**config.mk**
```make
export PLATFORM = asap7
export DESIGN_NAME = clz_arbiter
export DESIGN_NICKNAME = d
export VERILOG_FILES = /design/src/rtl/clz_arbiter_pkg.sv /design/src/rtl/clz_arbiter_clz.sv /design/src/rtl/clz_arbiter.sv
export SDC_FILE = /design/constraint.sdc
export NUM_CORES = 1
export LEC_CHECK = 0
export BUFFER_PORTS_ARGS = -buffer_cell BUFx2_ASAP7_75t_R
export CAP_MARGIN = 20
export CORE_MARGIN = 1
export CORE_UTILIZATION = 25
export CORNER = TC
export CTS_CLUSTER_DIAMETER = 50
export DETAILED_ROUTE_END_ITERATION = 10
export SLEW_MARGIN = 20
export SYNTH_ARGS = -nofsm -noshare
export SYNTH_HDL_FRONTEND = slang
export SYNTH_SLANG_ARGS = --single-unit
```
**constraint.sdc**
```tcl
# times in ps, capacitances in fF
create_clock -name clk -period 350 [get_ports clk]
set_input_delay 52.5 -clock clk [delete_from_list [all_inputs] [get_ports clk]]
set_output_delay 52.5 -clock clk [all_outputs]
set_load 3 [all_outputs]
```
**src/rtl/clz_arbiter_pkg.sv**
```systemverilog
// Shared definitions for the clz_arbiter slice: FSM state encoding and a
// width helper used to size index and counter fields.
package clz_arbiter_pkg;

  typedef enum logic [1:0] {
    CLZA_IDLE  = 2'd0,
    CLZA_ISSUE = 2'd1,
    CLZA_WAIT  = 2'd2,
    CLZA_RESP  = 2'd3
  } clza_state_e;

  function automatic int clog2(input int n);
    int r;
    r = 0;
    while ((1 << r) < n) begin
      r = r + 1;
    end
    return r;
  endfunction

endpackage

```
**src/rtl/clz_arbiter_clz.sv**
```systemverilog
// Registered count-leading-zeros unit (clz_clk): pout/vout follow b one cycle
// later; an all-zero operand saturates pout to all ones.
module clz_clk
  import clz_arbiter_pkg::*;
#(
  parameter int bits_in  = 16,
  parameter int bits_out = clog2(bits_in)
) (
  input  logic                clk,
  input  logic                rst,
  input  logic [bits_in-1:0]  b,
  output logic                ready,
  output logic                vout,
  output logic [bits_out-1:0] pout
);

  logic                ready_r;
  logic                vout_r;
  logic [bits_out-1:0] pout_r;

  function automatic logic [bits_out-1:0] clz_f(input logic [bits_in-1:0] v);
    logic [bits_out-1:0] n;
    logic                found;
    n     = {bits_out{1'b0}};
    found = 1'b0;
    for (int i = bits_in - 1; i >= 0; i--) begin
      if (!found) begin
        if (v[i]) begin
          found = 1'b1;
        end else begin
          n = n + bits_out'(1'b1);
        end
      end else begin
        found = 1'b1;
      end
    end
    if (!found) begin
      n = {bits_out{1'b1}};
    end else begin
      n = n;
    end
    return n;
  endfunction

  // Result register: one-cycle count of the presented operand.
  always_ff @(posedge clk or posedge rst) begin
    if (rst) begin
      ready_r <= 1'b0;
      vout_r  <= 1'b0;
      pout_r  <= {bits_out{1'b0}};
    end else begin
      ready_r <= 1'b1;
      vout_r  <= 1'b1;
      pout_r  <= clz_f(b);
    end
  end

  assign ready = ready_r;
  assign vout  = vout_r;
  assign pout  = pout_r;

endmodule

```
**src/rtl/clz_arbiter.sv**
```systemverilog
// Round-robin scheduler sharing one clz_clk unit between n_req requesters;
// one operation in flight, result tagged with the requester index.
module clz_arbiter
  import clz_arbiter_pkg::*;
#(
  parameter int n_req    = 4,
  parameter int bits_in  = 16,
  parameter int bits_out = 4,
  parameter int clz_lat  = 2,
  parameter int id_w     = clog2(n_req)
) (
  input  logic                     clk,
  input  logic                     rst,
  input  logic [n_req-1:0]         req_valid,
  input  logic [n_req*bits_in-1:0] req_data,
  output logic [n_req-1:0]         req_ready,
  output logic                     rsp_valid,
  output logic [id_w-1:0]          rsp_id,
  output logic [bits_out-1:0]      rsp_data,
  input  logic                     rsp_ready,
  output logic                     busy
);

  localparam int cnt_w = clog2(clz_lat) + 1;

  clza_state_e         state_r, state_nxt_s;
  logic [id_w-1:0]     ptr_r, ptr_nxt_s;
  logic [cnt_w-1:0]    cnt_r, cnt_nxt_s;
  logic [bits_in-1:0]  opnd_r, opnd_nxt_s;
  logic [id_w-1:0]     rsp_id_r, rsp_id_nxt_s;
  logic [bits_out-1:0] rsp_data_r, rsp_data_nxt_s;
  logic                rsp_valid_r;
  logic                busy_r;

  logic                grant_any_s;
  logic [id_w-1:0]     grant_id_s;
  logic                clz_ready_s;
  logic                clz_vout_s;
  logic [bits_out-1:0] clz_pout_s;

  clz_clk #(
    .bits_in  (bits_in),
    .bits_out (bits_out)
  ) u_clz (
    .clk   (clk),
    .rst   (~rst),
    .b     (opnd_r),
    .ready (clz_ready_s),
    .vout  (clz_vout_s),
    .pout  (clz_pout_s)
  );

  // Round-robin search: first valid requester at or above ptr, wrapping.
  always_comb begin
    grant_any_s = 1'b0;
    grant_id_s  = ptr_r;
    for (int k = 0; k < n_req; k++) begin
      if (!grant_any_s && req_valid[ptr_r + id_w'(k)]) begin
        grant_any_s = 1'b1;
        grant_id_s  = ptr_r + id_w'(k);
      end else begin
        grant_any_s = grant_any_s;
      end
    end
  end

  // One-hot grant, only offered while idle.
  always_comb begin
    req_ready = {n_req{1'b0}};
    if ((state_r == CLZA_IDLE) && grant_any_s) begin
      req_ready[grant_id_s] = 1'b1;
    end else begin
      req_ready = {n_req{1'b0}};
    end
  end

  // Next-state and datapath update.
  always_comb begin
    state_nxt_s    = state_r;
    ptr_nxt_s      = ptr_r;
    cnt_nxt_s      = cnt_r;
    opnd_nxt_s     = opnd_r;
    rsp_id_nxt_s   = rsp_id_r;
    rsp_data_nxt_s = rsp_data_r;
    case (state_r)
      CLZA_IDLE: begin
        if (grant_any_s) begin
          opnd_nxt_s   = req_data[int'(grant_id_s)*bits_in +: bits_in];
          rsp_id_nxt_s = grant_id_s;
          state_nxt_s  = CLZA_ISSUE;
        end else begin
          state_nxt_s  = CLZA_IDLE;
        end
      end
      CLZA_ISSUE: begin
        if (clz_ready_s) begin
          cnt_nxt_s   = cnt_w'(clz_lat - 1);
          state_nxt_s = CLZA_WAIT;
        end else begin
          state_nxt_s = CLZA_ISSUE;
        end
      end
      CLZA_WAIT: begin
        if (cnt_r != {cnt_w{1'b0}}) begin
          cnt_nxt_s = cnt_r - cnt_w'(1'b1);
        end else if (clz_vout_s) begin
          rsp_data_nxt_s = clz_pout_s;
          state_nxt_s    = CLZA_RESP;
        end else begin
          state_nxt_s = CLZA_WAIT;
        end
      end
      CLZA_RESP: begin
        if (rsp_ready) begin
          ptr_nxt_s   = rsp_id_r + id_w'(1'b1);
          state_nxt_s = CLZA_IDLE;
        end else begin
          state_nxt_s = CLZA_RESP;
        end
      end
      default: begin
        state_nxt_s = CLZA_IDLE;
      end
    endcase
  end

  // State and output registers; flags are derived from the next state so
  // they line up with state_r.
  always_ff @(posedge clk or negedge rst) begin
    if (!rst) begin
      state_r     <= CLZA_IDLE;
      ptr_r       <= {id_w{1'b0}};
      cnt_r       <= {cnt_w{1'b0}};
      opnd_r      <= {bits_in{1'b0}};
      rsp_id_r    <= {id_w{1'b0}};
      rsp_data_r  <= {bits_out{1'b0}};
      rsp_valid_r <= 1'b0;
      busy_r      <= 1'b0;
    end else begin
      state_r     <= state_nxt_s;
      ptr_r       <= ptr_nxt_s;
      cnt_r       <= cnt_nxt_s;
      opnd_r      <= opnd_nxt_s;
      rsp_id_r    <= rsp_id_nxt_s;
      rsp_data_r  <= rsp_data_nxt_s;
      rsp_valid_r <= (state_nxt_s == CLZA_RESP);
      busy_r      <= (state_nxt_s != CLZA_IDLE);
    end
  end

  assign rsp_valid = rsp_valid_r;
  assign rsp_id    = rsp_id_r;
  assign rsp_data  = rsp_data_r;
  assign busy      = busy_r;

endmodule

```
# [After elaboration in Yosys (flattened, before gate mapping)]
# Cells that the tools add are included.
[totals] in_bits=71 out_inout_bits=12 regBits=35
[classes] mux=90 bitwise_logic=1 order_cmp=6 reduce_logical=16 n_addsub=20 shift=1 n_eq_ne=6
[ops] cell="2-to-1 mux 4 bit" n=32
[ops] cell="variable part select 64 x 7 -> 16 bit" n=1
[ops] cell="adder 4 x 1 -> 4 bit (second input constant)" n=14
[ops] cell="2-to-1 mux 1 bit" n=43
[ops] cell="2-to-1 mux 2 bit" n=8
[ops] cell="less-than comparator 2 x 3 -> 1 bit (second input constant)" n=5
[ops] cell="binary-select mux 1 bit (select 2 bit)" n=4
[ops] cell="one-hot mux 2 bit (4 select lines)" n=1
[ops] cell="equality test 2 bit (second input constant)" n=3
[ops] cell="AND reduction 3 bit" n=2
[ops] cell="nonzero test 2 bit" n=3
[ops] cell="logical AND 1 bit" n=5
[ops] cell="adder 2 x 1 -> 2 bit (second input constant)" n=2
[ops] cell="adder 2 bit (second input constant)" n=2
[ops] cell="one-hot mux 2 bit (2 select lines)" n=1
[ops] cell="AND reduction 2 bit" n=2
[ops] cell="zero test 1 bit" n=3
[ops] cell="adder 1 x 1 -> 2 bit (second input constant)" n=1
[ops] cell="demux 1 bit (select 2 bit)" n=1
[ops] cell="equality test 2 x 1 -> 1 bit (second input constant)" n=1
[ops] cell="greater-or-equal comparator 2 x 1 -> 1 bit (second input constant)" n=1
[ops] cell="zero test 2 bit" n=1
[ops] cell="!= test 2 x 1 -> 1 bit (second input constant)" n=1
[ops] cell="!= test 2 bit (second input constant)" n=1
[ops] cell="2 further kinds" n=2

# [Depth between registers and ports, before layout]
# Gate-level depths: netlist of the first run.
[depth] ltp_word=47 depth_mapped=9 mapped_depth_nobuf=6

# [By module]
# A second synthesis of the first run with hierarchy kept.
[unflattened] cells_unflattened=300 hier_area_um2=35.867
[by_module_without_submodules] module="clz_arbiter" n_inst=1 seq_area_each_um2=11.372 cells_each=258 area_each_um2=31.172
[by_module_without_submodules] module="clz_clk" n_inst=1 seq_area_each_um2=1.895 cells_each=42 area_each_um2=4.695

# [Worst setup path after synthesis of the first run]
# OpenSTA, ideal clock, no wires.
[synth_timing] path_kind="reg-to-output" start="register ptr_r[1]" end="output req_ready[0]" path_stages_with_launch=7 slack_ps=46.8 path_buffers=1 arrival_time_ps=250.7 path_cell_list="DFFASRHQNx1 > BUFx6f > OR3x1 > OA211x2 > NOR2x1 > NOR2x1 > AND2x2"
[synth_via] elab_chain_len=17 word_cells_on_any_way=31 classes_between="3 x add/sub; 2 x order compare; 18 x mux; 8 x reduce/logical"
[synth_lines] element="from (decl)" line="clz_arbiter.sv:27" rtl="logic [id_w-1:0] ptr_r, ptr_nxt_s;"
[synth_lines] element="from (signal assigned)" line="clz_arbiter.sv:132" rtl="ptr_r <= {id_w{1'b0}};"
[synth_lines] element="from (signal assigned)" line="clz_arbiter.sv:141" rtl="ptr_r <= ptr_nxt_s;"
[synth_lines] element="branches (longest 16 deep; another with less-than comparator 2 x 3 -> 1 bit)"
[synth_lines] element="2-to-1 mux 4 bit *" line="clz_arbiter.sv:70" rtl="if ((state_r == CLZA_IDLE) && grant_any_s) begin"
[synth_lines] element="to (decl)" line="clz_arbiter.sv:16" rtl="output logic [n_req-1:0] req_ready,"
# Mark *: on every way between the ends. The select of a mux whose other input is x is not followed.

# [Worst setup path in the final report of the first run]
[layout_timing] start="register ptr_r[1]" end="output req_ready[3]"
# The elaborated chain is that of the path after synthesis.

==> summary.md, run 1 <==
| Metric | Value |
|---|---|
| Status | `completed` |
| Number of DRC markers in iteration 0 | `62` |
| Area Overhead vs Synth | `36.0%` |
| Final ANT Viol Nets | `0` |
| Synth Register Bits | `34` |
| First-pass GRT wire length | `1.21 mm` |
| Multi-input logic area | `17.0 µm²` |
| Starting Density | `25.8%` |
| Grt total ovfl | `0` |
| FILL cells | `624` |
| Largest net degree at the start of global routing | `35` |
| Cells after synthesis | `243` |
| Hold Path Class | `in -> async` |
| Clock transition at path regs | `21 ps` |
| CTS tree | `done` |
| RSZ-0062 raised after global routing | `yes` |
| Post-synth cell types | `28` |
| DRC | `0` |
| Crit end category | `primary output` |
| Worst Path Required | `298 ps` |
| Post-layout min period | `344 ps` |
| Fin crit share | `98.2%` |
| CTS root buf | `BUFx4` |
| Core Rows | `41` |
| Final hold violation count | `0` |
| Core box area | `125 µm²` |
| CP Max Fanout | `5` |
| DR pass1 iterations | `3` |
| Fin worst setup slack | `6.41 ps` |
| Slew Limit Headroom | `51.2%` |
| Number of max-cap violations | `0` |
| Via Count | `2,679` |
| Final count of pins violating max slew | `0` |
| TritonCTS Buffers | `5` |
| Most frequent cells in the layout | `BUFx2 (78), TIEHIx1 (35), DFFASRHQNx1 (34)` |
| M2 Wirelength | `315 µm` |
| Yosys warnings | `1` |
| Post-route cell area | `43.8 µm²` |
| Post-Layout Cell Count | `456` |
| Design Power | `0.741 mW` |
| Vias in the first global route | `2,540` |
| CP Launch Type | `flop` |
| Die span in x | `13.3 µm` |
| Worst Setup Path Type | `reg -> out` |
| M3 Routed Length | `354 µm` |
| Syn Area/Cell | `0.132 µm²` |
| CTS H-tree depth | `2` |
| Max stage delay on crit path | `74 ps` |
| Clk Latency, worst-skew pair | `55 ps` |
| Post-Place Cell Area | `41.3 µm²` |
| Placed cells | `433` |
| Max layer used | `M5` |
| Worst slack, placed | `30.0 ps` |
| Worst-path cell chain | `OR3x1 -> OA211x2 -> OR3x2 -> NOR2x2 -> BUFx6f` |
| Vias per cell | `5.88` |
| Max clock buf depth | `2` |
| I/O pin total | `83` |
| Reg area | `12.9 µm²` |
| Routed wire length per instance | `1.71 µm` |
| Final setup TNS | `0 ps` |
| Proportion of layout cells with a drive suffix above 1 | `48.4%` |
| Pleak | `31.2 nW` |
| Commonest non-fill, non-tap cell in the layout | `BUFx2` |
| ANT cells | `0` |
| Die Footprint | `178 µm²` |
| Gpl congestion | `0.532` |
| Clock sinks | `34` |
| IO Port Bufs | `78` |
| Worst slew pin tran | `156 ps` |
| Mapped cell area | `32.2 µm²` |
| Power density over cell area | `16,900 nW/µm²` |
| Slowest CP cell | `DFFASRHQNx1` |
| M4 wire len | `75 µm` |
| HPWL Detailed | `619 µm` |
| Maximum VDD drop | `5.40 mV` |
| Seq/Total Area, Yosys | `40.0%` |
| Total Wirelength | `780 µm` |
| Worst endpoint data arrival time | `291 ps` |
| Setup Viol. Count Final | `0` |
| Peak Freq | `2.91 GHz` |
| GRT Overall Usage | `5.35%` |
| Die boundary height | `13.3 µm` |
| Nets@finish | `444` |
| Worst Skew | `3.83 ps` |
[final timing paths]
check / from / to / slack [ps] / depth (start not counted)
max: ptr_r[1] / req_ready[3] / 6 / 5
min: rst / rsp_data[1] / 20 / 1
max reg2reg: ptr_r[1] / opnd_r[4] / 31 / 7
min reg2reg: cnt_r[1] / cnt_r[0] / 60 / 1
max in group asynchronous: rst / opnd_r[7] / 295 / 1
min in group clk: rsp_ready / state_r[1] / 26 / 3
[sequential cells by signal, summed over array words and instances (netlist names)]
register	flops
busy	1
ptr_r	2
rsp_valid	1
rsp_id	2
u_clz.pout	4
rsp_data	4
u_clz.ready	1
opnd_r	15
state_r	2
cnt_r	2
[per-stage QoR]
step,hold WS [ps],utilization [%]
after floorplan,31.3,-
final,19.6,35.0
after CTS,24.0,34.3
after detailed placement,61.3,33.0
after global routing,21.5,35.0
after global placement,59.3,33.0
[critical path: cells and delay by family, from the launching register on]
kind / cells / cell delay (ps)
AOI/OAI and AO/OA: 1 / 41
and+or+nand+nor: 3 / 99
buffers and inverters: 1 / 20
DFF: 1 / 74
[synthesized netlist by cell type]
master        n  area, µm²
OR2x2         3      0.262
OR3x1        12       1.05
NAND2x1      20       1.75
INVx1        25       1.09
AND5x1        2      0.233
BUFx3         1     0.0875
OA211x2       9       1.05
OR4x1         1      0.102
AO221x1       8       1.17
AO21x1       22       1.92
AO22x1        1      0.131
NOR2x2        1      0.146
XOR2x2        1      0.160
AND3x1        9      0.787
AND4x1        3      0.306
AOI221x1      1      0.204
NAND3x1       1      0.160
OA33x2        1      0.146
BUFx2         7      0.510
TIEHIx1       1     0.0437
BUFx6f        5      0.729
OAI21x1       3      0.350
AND2x2       32       2.80
AO32x1        9       1.05
AOI21x1       2      0.233
OA21x2       20       2.04
NOR2x1        9      0.787
DFFASRHQNx1  34       12.9
[metal layers]
metal / vias up / track usage, %
M1: 1075 / -
M2: 1407 / 12.4
M6: 0 / 0
M5: 0 / 2.16
M3: 160 / 9.52
M7: - / 0
M4: 37 / 2.44
[where the power goes]
group | leakage [nW] | internal, mW | switching, mW
clock network | 1.21 | 0.0500 | 0.0379
logic | 24.1 | 0.228 | 0.187
registers | 5.97 | 0.187 | 0.0512
total | 31.2 | 0.465 | 0.276
[repair_timing]
item / in CTS / in global routing
endpoints found under the hold margin: 0 / 0
setup endpoints to repair: 4 / 4
setup buffers: 4 / 10
gates cloned: 1 / 0
pin swaps: 2 / 7
gates resized for setup: 5 / 2
hold buffers: 0 / 0
[logic make-up after synthesis]
group                  synth area share [%]
AND/OR/NAND/NOR                        26.0
buffers and inverters                  7.52
AO/OA/AOI/OAI                          25.8
other                                 0.136
XOR/XNOR                              0.498
flip-flops                             40.0
[cell type report]
| type | instances | share of cell area [%] |
|---|---|---|
| inverters | 25 | 2.53 |
| flip-flops and latches | 34 | 29.4 |
| multi-input cells | 170 | 38.8 |
| repair buffers | 102 | 18.1 |
| clock buffers | 8 | 2.20 |
| well taps | 82 | 5.46 |
| tie cells | 35 | 3.50 |
(Power assumes the default switching activity.)
==> run 2, diff against run 1 <==
--- a/config.mk
+++ b/config.mk
@@ -8,7 +8,7 @@
 export BUFFER_PORTS_ARGS = -buffer_cell BUFx2_ASAP7_75t_R
 export CAP_MARGIN = 20
 export CORE_MARGIN = 1
-export CORE_UTILIZATION = 25
+export CORE_UTILIZATION = 34
 export CORNER = TC
 export CTS_CLUSTER_DIAMETER = 50
 export DETAILED_ROUTE_END_ITERATION = 10
==> run 2 against run 1 <==
Cell count shrank 2.9%. Global-route usage grew 1.4 points. Non-clock buffer count shrank 1. Clock skew up 1.4 ps. Maximum frequency fell by 1.5%. First-iteration DRC count shrank 1.6%. Clock power down 6.4%. Final area shrank 1.1%. Sequential share of layout area rose by 0.34 points. Critical path depth did not move. Register-to-register slack got worse by 12 ps. Critical endpoint unchanged. Largest power group unchanged. Highest routed layer unchanged.
==> summary.md, run 2 (same netlist as run 1, synthesis figures left out) <==
| Metric | Value |
|---|---|
| Status | `completed (unchanged)` |
| P_int | `0.456 mW (was 0.465 mW)` |
| Core box area | `91.3 µm² (was 125 µm²)` |
| CTS root buf | `BUFx2 (was BUFx4)` |
| Final count of pins violating max slew | `0 (unchanged)` |
| Post-Layout Cell Count | `443 (was 456)` |
| Max clock buf depth | `2 (unchanged)` |
| Area Overhead vs Synth | `34.4% (was 36.0%)` |
| FILL cells | `554 (was 624)` |
| Worst endpoint data arrival time | `296 ps (was 291 ps)` |
| Clk Latency, worst-skew pair | `53 ps (was 55 ps)` |
| Sequential Power Share | `32.3% (was 32.2%)` |
| Vias in the first global route | `2,450 (was 2,540)` |
| Crit end category | `primary output (unchanged)` |
| Hold Path Class | `in -> async (unchanged)` |
| Number of DRC markers in iteration 0 | `61 (was 62)` |
| Total Wirelength | `752 µm (was 780 µm)` |
| Peak Freq | `2.87 GHz (was 2.91 GHz)` |
| Largest Register | `opnd_r (unchanged)` |
| Gpl congestion | `0.524 (was 0.532)` |
| Placed cells | `422 (was 433)` |
| Worst Path Required | `298 ps (about the same)` |
| Maximum VDD drop | `3.77 mV (was 5.40 mV)` |
| Logic pwr share | `56.5% (was 56.0%)` |
| Starting Density | `35.2% (was 25.8%)` |
| Total net switching power | `0.279 mW (was 0.276 mW)` |
| Fin worst setup slack | `1.27 ps (was 6.41 ps)` |
| CTS tree | `done (unchanged)` |
| Worst slew pin tran | `150 ps (was 156 ps)` |
| Post-layout min period | `349 ps (was 344 ps)` |
| CTS H-tree depth | `2 (unchanged)` |
| Max stage delay on crit path | `79 ps (was 74 ps)` |
| HPWL Detailed | `579 µm (was 619 µm)` |
| Clk pwr share | `11.2% (was 11.8%)` |
| Setup Viol. Count Final | `0 (unchanged)` |
| Number of max-cap violations | `0 (unchanged)` |
| RSZ-0062 raised after global routing | `yes (unchanged)` |
| Post-route cell area | `43.3 µm² (was 43.8 µm²)` |
| Core Rows | `35 (was 41)` |
| CP Launch Type | `flop (unchanged)` |
| Routed wire length per instance | `1.70 µm (was 1.71 µm)` |
| Clock transition at path regs | `34 ps (was 21 ps)` |
| Die span in x | `11.7 µm (was 13.3 µm)` |
| Grt total ovfl | `0 (unchanged)` |
| CP Max Fanout | `6 (was 5)` |
| ANT cells | `0 (unchanged)` |
| GRT Overall Usage | `6.71% (was 5.35%)` |
| Post-Place Cell Area | `41.0 µm² (was 41.3 µm²)` |
| Worst slack, placed | `23.0 ps (was 30.0 ps)` |
| DRC | `0 (unchanged)` |
| Fin util | `47.4% (was 35.0%)` |
| Nets@finish | `443 (was 444)` |
| Final hold violation count | `0 (unchanged)` |
| Commonest non-fill, non-tap cell in the layout | `BUFx2 (unchanged)` |
| Switching fraction of total power | `37.9% (was 37.3%)` |
| Slew Limit Headroom | `53.0% (was 51.2%)` |
| Vias per cell | `6.10 (was 5.88)` |
| CP bufs+invs | `1 (unchanged)` |
| Via Count | `2,701 (was 2,679)` |
| Power density over cell area | `17,000 nW/µm² (was 16,900 nW/µm²)` |
| IO Port Bufs | `78 (unchanged)` |
| Fin crit share | `99.6% (was 98.2%)` |
| TritonCTS Buffers | `5 (unchanged)` |
| Largest register FFs | `15 (unchanged)` |
| Die boundary height | `11.7 µm (was 13.3 µm)` |
| Most frequent cells in the layout | `BUFx2 (81), TIEHIx1 (35), DFFASRHQNx1 (34) (was BUFx2 (78), TIEHIx1 (35), DFFASRHQNx1 (34))` |
| First-pass GRT wire length | `1.17 mm (was 1.21 mm)` |
| Worst Setup Path Type | `reg -> out (unchanged)` |
| Pleak | `31.0 nW (was 31.2 nW)` |
| CP top delay family | `simple AND/OR/NAND/NOR gates (unchanged)` |
| Final ANT Viol Nets | `0 (unchanged)` |
| Clock sinks | `34 (unchanged)` |
| Largest net degree at the start of global routing | `35 (unchanged)` |
| Worst-path cell chain | `OR3x1 -> OA211x2 -> OR3x2 -> NOR2x2 -> BUFx6f (unchanged)` |
| Slowest CP cell | `DFFASRHQNx1 (unchanged)` |
| Worst Skew | `5.26 ps (was 3.83 ps)` |
| Die Footprint | `138 µm² (was 178 µm²)` |
| I/O pin total | `83 (unchanged)` |
| DR pass1 iterations | `4 (was 3)` |
| Proportion of layout cells with a drive suffix above 1 | `48.3% (was 48.4%)` |
| Design Power | `0.735 mW (was 0.741 mW)` |
run 2: changes by cell type in the layout (fill, tap and decap cells not counted):
cell	change
BUFx2	+3
BUFx4	-5
BUFx10	-1
BUFx8	+2
run 2: final cells by class:
type | instances | area [µm²] | area share [%]
timing repair buffer | 101 | 7.84 | 18.1
tie | 35 | 1.53 | 3.54
tap | 70 | 2.04 | 4.72
clock buffer | 8 | 0.889 | 2.06
sequential | 34 | 12.9 | 29.8
multi-input combinational | 170 | 17.0 | 39.2
inverter | 25 | 1.11 | 2.56
run 2: stage by stage:
step	hold WS, ps	TNS, ps
2_1_floorplan	31.3	0
3_3_place_gp	60.3	0
3_5_place_dp	61.1	0
4_1_cts	23.5	-36.7
5_1_grt	23.1	-16.6
6_report	20.7	0
run 2: routing by layer:
metal	global-route usage [%]	up-vias	wire, µm
M1	-	1073	-
M2	16.4	1421	309
M3	10.9	165	320
M4	3.06	42	78
M5	3.04	0	44
M6	0	0	0
M7	0	-	0
run 2: worst paths after layout:
check | startpoint | end | slack [ps] | cells after the start
max reg2reg | ptr_r[1] | opnd_r[8] | 19 | 9
max | ptr_r[1] | req_ready[3] | 1 | 5
min | rst | opnd_r[2] | 21 | 1
min in group clk | rsp_ready | state_r[1] | 25 | 3
min reg2reg | cnt_r[1] | cnt_r[0] | 59 | 1
max in group asynchronous | rst | rsp_data[3] | 295 | 1
run 2: power groups by stage:
stage               sequential, mW  combinational (mW)  clock, mW
floorplan                    0.228               0.334          0
global placement             0.241               0.381          0
detailed placement           0.241               0.383          0
CTS                          0.237               0.385     0.0828
global route                 0.241               0.435     0.0869
finish                       0.237               0.415     0.0822
run 2: what timing repair did:
item	4_1_cts	5_1_grt
hold buffers	0	0
setup buffers	0	12
cloned	0	1
pin swaps	0	6
resized for setup	1	7
setup endpoints to repair	4	4
